$ cat config.mk
export PLATFORM = ihp-sg13g2
export DESIGN_NAME = display_scan_flat
export DESIGN_NICKNAME = d
export VERILOG_FILES = /design/src/rtl/display_scan_if.sv /design/src/rtl/display_scan.sv /design/src/flat_wrapper.sv
export SDC_FILE = /design/constraint.sdc
export NUM_CORES = 1
export LEC_CHECK = 0
export ABC_CLOCK_PERIOD_IN_PS = 3400
export BUFFER_PORTS_ARGS = -buffer_cell sg13g2_buf_2
export CORE_ASPECT_RATIO = 0.75
export CORE_MARGIN = 24
export CORE_UTILIZATION = 60
export CTS_CLUSTER_DIAMETER = 120
export CTS_CLUSTER_SIZE = 7
export DETAILED_ROUTE_END_ITERATION = 10
export GPL_TIMING_DRIVEN = 0
export PLACE_DENSITY = 0.9
export SLEW_MARGIN = 30
export SYNTH_ARGS = -nofsm -noshare
export SYNTH_HDL_FRONTEND = slang
export SYNTH_SLANG_ARGS = --single-unit
$ cat constraint.sdc
create_clock -name clk -period 3.4 [get_ports clk]
set_input_delay 0.51 -clock clk [delete_from_list [all_inputs] [get_ports clk]]
set_output_delay 0.51 -clock clk [all_outputs]
set_load 0.01 [all_outputs]
$ cat src/rtl/display_scan_if.sv
// Digit/anode bus between the 7-segment scanner (master) and its consumer (slave).
// The value and hold inputs travel with the bus so the scanner sees a single port.
interface display_scan_if;
   logic [15:0] digits;
   logic        hold;
   logic [3:0]  seg_number;
   logic [1:0]  an_number;
   logic        scan_tick;
   logic        frame_start;

   modport master (
      input  digits,
      input  hold,
      output seg_number,
      output an_number,
      output scan_tick,
      output frame_start
   );

   modport slave (
      output digits,
      output hold,
      input  seg_number,
      input  an_number,
      input  scan_tick,
      input  frame_start
   );
endinterface

$ cat src/rtl/display_scan.sv
// 4-digit 7-segment scanner: rotates an_number/seg_number every REFRESH_DIV cycles,
// snapshotting the packed BCD value once per frame so a frame is always coherent.
//
// state    | meaning
// ST_PRIME | first edge after reset: load snapshot (unless held), start counter
// ST_SCAN  | normal scanning, advance on refresh terminal count
module display_scan #(
   parameter int REFRESH_DIV = 100000,
   parameter int CNT_W       = 17
) (
   input  logic          clk,
   input  logic          rst_n,
   display_scan_if.master bus
);

   typedef enum logic {ST_PRIME, ST_SCAN} state_t;

   localparam logic [CNT_W-1:0] CNT_LAST = CNT_W'(REFRESH_DIV - 1);

   state_t            state_q,  state_d;
   logic [CNT_W-1:0]  cnt_q,    cnt_d;
   logic [1:0]        an_q,     an_d;
   logic [3:0]        seg_q,    seg_d;
   logic [15:0]       snap_q,   snap_d;
   logic              tick_q,   tick_d;
   logic              frame_q,  frame_d;
   logic              advance;

   always_ff @(posedge clk or negedge rst_n) begin
      if (!rst_n) begin
         state_q <= ST_PRIME;
         cnt_q   <= '0;
         an_q    <= 2'd0;
         seg_q   <= 4'd0;
         snap_q  <= 16'h0000;
         tick_q  <= 1'b0;
         frame_q <= 1'b0;
      end else begin
         state_q <= state_d;
         cnt_q   <= cnt_d;
         an_q    <= an_d;
         seg_q   <= seg_d;
         snap_q  <= snap_d;
         tick_q  <= tick_d;
         frame_q <= frame_d;
      end
   end

   always_comb begin
      state_d = state_q;
      cnt_d   = cnt_q;
      an_d    = an_q;
      seg_d   = seg_q;
      snap_d  = snap_q;
      tick_d  = 1'b0;
      frame_d = 1'b0;
      advance = 1'b0;

      case (state_q)
         ST_PRIME: begin
            state_d = ST_SCAN;
            cnt_d   = cnt_q + CNT_W'(1);
            if (!bus.hold) begin
               snap_d = bus.digits;
               seg_d  = bus.digits[15:12];
            end
         end
         ST_SCAN: begin
            advance = (cnt_q == CNT_LAST);
            cnt_d   = advance ? '0 : cnt_q + CNT_W'(1);
         end
         default: state_d = ST_PRIME;
      endcase

      if (advance) begin
         an_d   = an_q + 2'd1;
         tick_d = 1'b1;
         case (an_q)
            2'd3: begin
               // Frame boundary: fresh value comes straight from the input, not the old snapshot.
               frame_d = 1'b1;
               if (!bus.hold) begin
                  snap_d = bus.digits;
                  seg_d  = bus.digits[15:12];
               end else begin
                  seg_d  = snap_q[15:12];
               end
            end
            2'd0:    seg_d = snap_q[11:8];
            2'd1:    seg_d = snap_q[7:4];
            default: seg_d = snap_q[3:0];
         endcase
      end
   end

   assign bus.seg_number  = seg_q;
   assign bus.an_number   = an_q;
   assign bus.scan_tick   = tick_q;
   assign bus.frame_start = frame_q;

endmodule

$ cat src/flat_wrapper.sv
// flat-port wrapper written by rule: the top's interface ports become plain ports
module display_scan_flat 
#(
   parameter int REFRESH_DIV = 100000,
   parameter int CNT_W       = 17
)
  (clk, rst_n, bus_digits, bus_hold, bus_seg_number, bus_an_number, bus_scan_tick, bus_frame_start);
  display_scan_if bus_i ();
  input  logic clk;
  input  logic rst_n;
  input wire logic [$bits(bus_i.digits)-1:0] bus_digits;
  input wire logic [$bits(bus_i.hold)-1:0] bus_hold;
  output wire logic [$bits(bus_i.seg_number)-1:0] bus_seg_number;
  output wire logic [$bits(bus_i.an_number)-1:0] bus_an_number;
  output wire logic [$bits(bus_i.scan_tick)-1:0] bus_scan_tick;
  output wire logic [$bits(bus_i.frame_start)-1:0] bus_frame_start;
  assign bus_i.digits = bus_digits;
  assign bus_i.hold = bus_hold;
  assign bus_seg_number = bus_i.seg_number;
  assign bus_an_number = bus_i.an_number;
  assign bus_scan_tick = bus_i.scan_tick;
  assign bus_frame_start = bus_i.frame_start;
  display_scan #(.REFRESH_DIV(REFRESH_DIV), .CNT_W(CNT_W)) u_core (.clk(clk), .rst_n(rst_n), .bus(bus_i));
endmodule
==> metrics, run 1 <==
# clock sinks 42; CTS Buffer Depth 2; Max transition margin 85.8%; wire per inst 28.4 um; critical path type register to register; Layout Nets 373; total routing usage reported by global routing 7.81%; Syn Nets 310; Initial Utilization 63.3%; most frequent CP cell buf_1; H-tree levels 3; Worst path slowest cell dfrbpq_1; die area 18400 um2; Overflow after GRT 0; Synth top area share 45.2%; Worst-Margin Slew 0.355 ns; final setup vio count 0; Layout Cells excl Fill 358; post-route setup slack 1.83 ns; final antenna-violating net count 0; vias in the first global route 2403; Max FO, Critical Path 8; CP required 3.50 ns; root buf cell buf_4; row cnt 19; worst min path class register to register; status complete, no violations; DR vias/cell 6.99; CP startpoint u_core.cnt_q[0]$_DFF_PN0_; tap cells 0; DR top layer Metal5; skew final 0.00980 ns; wl on Metal2 4720 um; vias 2502; leak pwr 161 nW; unrepaired setup endpoints after global routing no; top cells by area, synth dfrbpq_1 (45%), nand4_1 (10%), o21ai_1 (4.8%), nor2_1 (4.5%), nand2_1 (4.3%); worst-skew pair later-pin latency 0.24 ns; post-cts sizing count 0; hold buffers post-CTS 0; number of distinct library cells after synthesis 29; Place WS 1.68 ns; prevailing post-synth register cell dfrbpq_1; Core Box Area 7200 um2; Initial DRC Count 175; launch point of the worst reg-to-reg path u_core.cnt_q[0]$_DFF_PN0_; initial antenna violation count 0; placed cells 343; CP Cell Sequence and4_1, nand2_1, buf_2, buf_1, buf_1, buf_1, nand2_1, nand4_1; maxcap violations 0; Pins Over Slew Limit 0; HPWL after DPL 7820 um; Avg Cell Area, Syn 15.7 um2; CP Capture Type register; Die X 149 um; Boundary Pins 27; largest net degree at the start of global routing 9; global-route wire length before repair 16400 um; Synth Instances 291; synthesized area 4560 um2; sequential share of the synthesized area 45.2%; PD cells 179 nW/um2; TritonCTS clock tree done; maximum clock rate 639 MHz; gpl congestion 0.486; delay of the slowest cell on the worst path 0.25 ns; crit path time final 1.57 ns; Ys Warns 1; Die Ht 123 um; VDD IR max 3250 uV; post-synthesis register bit count 42; Buffers on Ports 25; P&R area growth vs syn 12.9%; # DRC 0; Metal3 wire len 4490 um; Metal4 routed WL 881 um; Fin Setup TNS 0 ns; Pre-antenna DRT Iters 4; Fin. Hold Viols 0; CTS clk-pin slew, worst paths 0.04 ns; max-fanout violation count 0; hold path startpoint u_core.cnt_q[3]$_DFF_PN0_; final period utilization 46.0%; ratio of cells with drive above 1 in the final layout 13.7%; Post-CTS Setup Bufs 0; post-synth top area cell dfrbpq_1; startpoint class of the critical path register; crit path DAT 1.67 ns; Pwr Total 921 uW; total CTS buffers 9; commonest cells in the netlist dfrbpq_1 (42), nand4_1 (42), nor2_1 (28); Antenna Cells 0; final wirelength 10200 um
## layout by cell type, fill, tap and decap left out
master	count
xor2_1	3
xnor2_1	13
tiehi	1
or4_1	1
nor4_1	1
nand2b_1	1
buf_4	9
or2_1	1
mux4_1	4
inv_1	25
dfrbpq_1	42
buf_8	1
a22oi_1	18
nand3b_1	1
and4_1	1
nand2_1	27
nor3_2	3
buf_2	33
o21ai_1	24
mux2_1	4
nor2b_1	1
and2_1	21
nand2_2	1
and3_1	2
buf_1	40
nor4_2	2
nand4_1	42
nor2_1	28
nor3_1	2
nand3_1	6
## flip-flops by register name, indices dropped and copies added (netlist names)
name / flops
u_core.bus.seg_number: 4
u_core.state_q: 1
u_core.snap_q: 16
u_core.bus.frame_start: 1
u_core.bus.an_number: 2
u_core.bus.scan_tick: 1
u_core.cnt_q: 17
## cells by family after synthesis
| family | Yosys count | synth area share (%) |
|---|---|---|
| XOR/XNOR | 16 | 5.10 |
| buffers and inverters | 41 | 6.45 |
| flip-flops | 42 | 45.2 |
| AND/OR/NAND/NOR | 141 | 29.1 |
| multiplexers | 8 | 4.94 |
| AO/OA/AOI/OAI | 42 | 9.06 |
| other | 1 | 0.159 |
## per-layer routing
metal / up-vias / track usage (%)
Metal2: 1115 / 19.3
Metal3: 176 / 12.0
Metal4: 11 / 0.564
Metal5: - / 0.118
Metal1: 1200 / -
## through the flow
step / util (%) / hold WS (ns) / cell area (um2)
2_1_floorplan: - / 0.269 / 4560
3_3_place_gp: 66.4 / 0.280 / 4780
3_5_place_dp: 69.1 / 0.294 / 4980
4_1_cts: 71.4 / 0.306 / 5140
5_1_grt: 71.4 / 0.317 / 5140
6_report: 71.4 / 0.304 / 5140
## final cells by class
| cell class | count | area (um2) |
|---|---|---|
| repair buffers | 52 | 423 |
| plain buffers | 22 | 191 |
| inverters | 19 | 103 |
| clock inverters | 6 | 32.7 |
| multi-input cells | 207 | 2200 |
| tie cells | 1 | 7.26 |
| clock buffers | 9 | 131 |
| fillers | 323 | 2060 |
| flip-flops and latches | 42 | 2060 |
## where the power goes
part           internal, mW  switching, mW
clock                 0.102          0.114
combinational        0.0250         0.0367
sequential            0.640        0.00243
total                 0.767          0.153
## critical path: cells and delay by family (launching register included)
| kind | cells | cell delay [ns] |
|---|---|---|
| buffers and inverters | 4 | 0.61 |
| and+or+nand+nor | 4 | 0.58 |
| DFF | 1 | 0.25 |
## path summary, 6_finish.rpt
kind / end / slack (ns) / cells after the start
setup reg to reg: u_core.snap_q[3]$_DFF_PN0_ / 1.83 / 8
max in group asynchronous: u_core.bus.seg_number[1]$_DFFE_PN0P_ / 1.97 / 5
min in group asynchronous: u_core.snap_q[9]$_DFF_PN0_ / 0.65 / 2
setup / recovery: u_core.snap_q[3]$_DFF_PN0_ / 1.83 / 8
hold reg to reg: u_core.cnt_q[3]$_DFF_PN0_ / 0.30 / 1
hold / removal: u_core.cnt_q[3]$_DFF_PN0_ / 0.30 / 1
Power figures use the tool's default switching activity.
==> run 2: changes to the inputs <==
Settings changed: ABC_CLOCK_PERIOD_IN_PS 3400 to 1400, CORE_UTILIZATION 60 to 53, PLACE_DENSITY 0.9 to 0.84.
Clock period 3.4 ns to 1.4 ns, I/O delays scaled along.
==> metrics, run 2 (synthesis gave the netlist of run 1 again) <==
status complete, no violations; Buffers on Ports 25; placed cells 343; Largest register FFs 17; Die X 155 um; CP required 1.50 ns; worst min path class primary input to register; Largest Register u_core.cnt_q; post-route setup slack 0.0503 ns; H-tree levels 3; Max FO, Critical Path 8; total routing usage reported by global routing 7.25%; final antenna-violating net count 0; total CTS buffers 9; CTS clk-pin slew, worst paths 0.04 ns; root buf cell buf_4; Initial DRC Count 179; tap cells 0; wire per inst 28.6 um; ratio of cells with drive above 1 in the final layout 20.7%; most common cell after layout, fill and taps aside nand4_1; final setup vio count 0; # fillers 417; delay of the slowest cell on the worst path 0.24 ns; Fin Setup TNS 0 ns; skew final 0.00795 ns; CP Cell Sequence nor3_2, nand3_1, buf_1, buf_2, buf_2, buf_2, o21ai_1, nand4_1; initial antenna violation count 0; startpoint class of the critical path register; Boundary Pins 27; final period utilization 96.4%; Place WS -0.117 ns; # clock sinks 42; HPWL after DPL 7740 um; P&R area growth vs syn 14.5%; Worst-Margin Slew 0.362 ns; most frequent cells in the layout nand4_1 (42), buf_2 (41), dfrbpq_1 (35), nor2_1 (28); max-fanout violation count 0; Max transition margin 85.6%; P_sw 372 uW; internal power 1.87 mW; Initial Utilization 56.3%; TritonCTS clock tree done; CTS Buffer Depth 2; critical path type register to register; # DRC 0; most frequent CP cell buf_2; Sw Share 16.6%; Die Ht 128 um; clock network power share 23.6%; leak pwr 209 nW; top cell family by delay on the critical path buffers and inverters; DR vias/cell 6.83; crit path time final 1.35 ns; global-route wire length before repair 16100 um; buffer and inverter count on the worst path 4; Core Box Area 8090 um2; gpl congestion 0.491; combinational share of power 6.6%; maxcap violations 0; sequential share of power 69.8%; Pins Over Slew Limit 0; row cnt 20; vias in the first global route 2434; Layout Nets 372; Overflow after GRT 0; Pwr Total 2.24 mW; PD cells 429 nW/um2; VDD IR max 8760 uV; Layout Cells excl Fill 357; vias 2437; Pre-antenna DRT Iters 5; Antenna Cells 0; Post-CTS Setup Bufs 0; final wirelength 10200 um; worst-skew pair later-pin latency 0.24 ns; die area 19900 um2; CP Capture Type register; largest net degree at the start of global routing 9; Worst path slowest cell dfrbpq_1; crit path DAT 1.45 ns; maximum clock rate 741 MHz; Fin. Hold Viols 0
-- run 2: through the flow --
stage	hold slack, ns	instance area (um2)	util (%)
global route	0.181	5220	64.5
detailed placement	0.299	4980	61.5
floorplan	0.269	4560	-
global placement	0.282	4780	59.1
CTS	0.188	5170	63.8
finish	0.201	5220	64.5
-- run 2: power by group through the flow --
| stage | clock network [mW] | logic (mW) | registers, mW |
|---|---|---|---|
| floorplan | 0 | 0.0745 | 1.58 |
| global placement | 0 | 0.130 | 1.58 |
| detailed placement | 0 | 0.145 | 1.58 |
| CTS | 0.539 | 0.146 | 1.56 |
| global route | 0.592 | 0.162 | 1.56 |
| finish | 0.528 | 0.149 | 1.56 |
-- run 2: worst reg2reg max path, stage by stage (launching register included) --
cell	delay, ns
dfrbpq_1	0.24
nor3_2	0.13
nand3_1	0.10
buf_1	0.11
buf_2	0.15
buf_2	0.11
buf_2	0.13
o21ai_1	0.13
nand4_1	0.13
-- run 2: worst paths after layout --
kind | startpoint | endpoint | slack, ns | cells after the start
setup / recovery | u_core.cnt_q[11]$_DFF_PN0_ | u_core.snap_q[3]$_DFF_PN0_ | 0.05 | 8
hold / removal | bus_digits[8] | u_core.snap_q[8]$_DFF_PN0_ | 0.20 | 3
setup reg to reg | u_core.cnt_q[11]$_DFF_PN0_ | u_core.snap_q[3]$_DFF_PN0_ | 0.05 | 8
hold reg to reg | u_core.cnt_q[0]$_DFF_PN0_ | u_core.cnt_q[0]$_DFF_PN0_ | 0.29 | 1
max in group asynchronous | rst_n | u_core.snap_q[11]$_DFF_PN0_ | 0.52 | 4
min in group asynchronous | rst_n | u_core.snap_q[5]$_DFF_PN0_ | 0.35 | 2
-- run 2: metal layers --
metal   global-route usage (%)  wire length (um)  up-vias  share of wire [%]
Metal2                    17.4              4780     1070                 47
Metal1                       -                 -     1199                  -
Metal4                   0.660               840        8                8.2
Metal5                       0                73        -               0.72
Metal3                    11.8              4510      160                 44
-- run 2: cell type report --
class | count | area, um2 | share of cell area (%)
Inverter | 19 | 103 | 1.98
Buffer | 21 | 189 | 3.62
Timing Repair Buffer | 52 | 468 | 8.97
Sequential cell | 42 | 2070 | 39.7
Clock buffer | 9 | 131 | 2.50
Tie cell | 1 | 7.26 | 0.139
Multi-Input combinational cell | 207 | 2220 | 42.5
Clock inverter | 6 | 32.7 | 0.626
-- run 2: timing repair --
action / in CTS / in global routing
endpoints found under the setup margin: 9 / 18
hold buffers: 0 / 0
pin swaps: 0 / 3
resized for setup: 11 / 19
endpoints found under the hold margin: 0 / 0
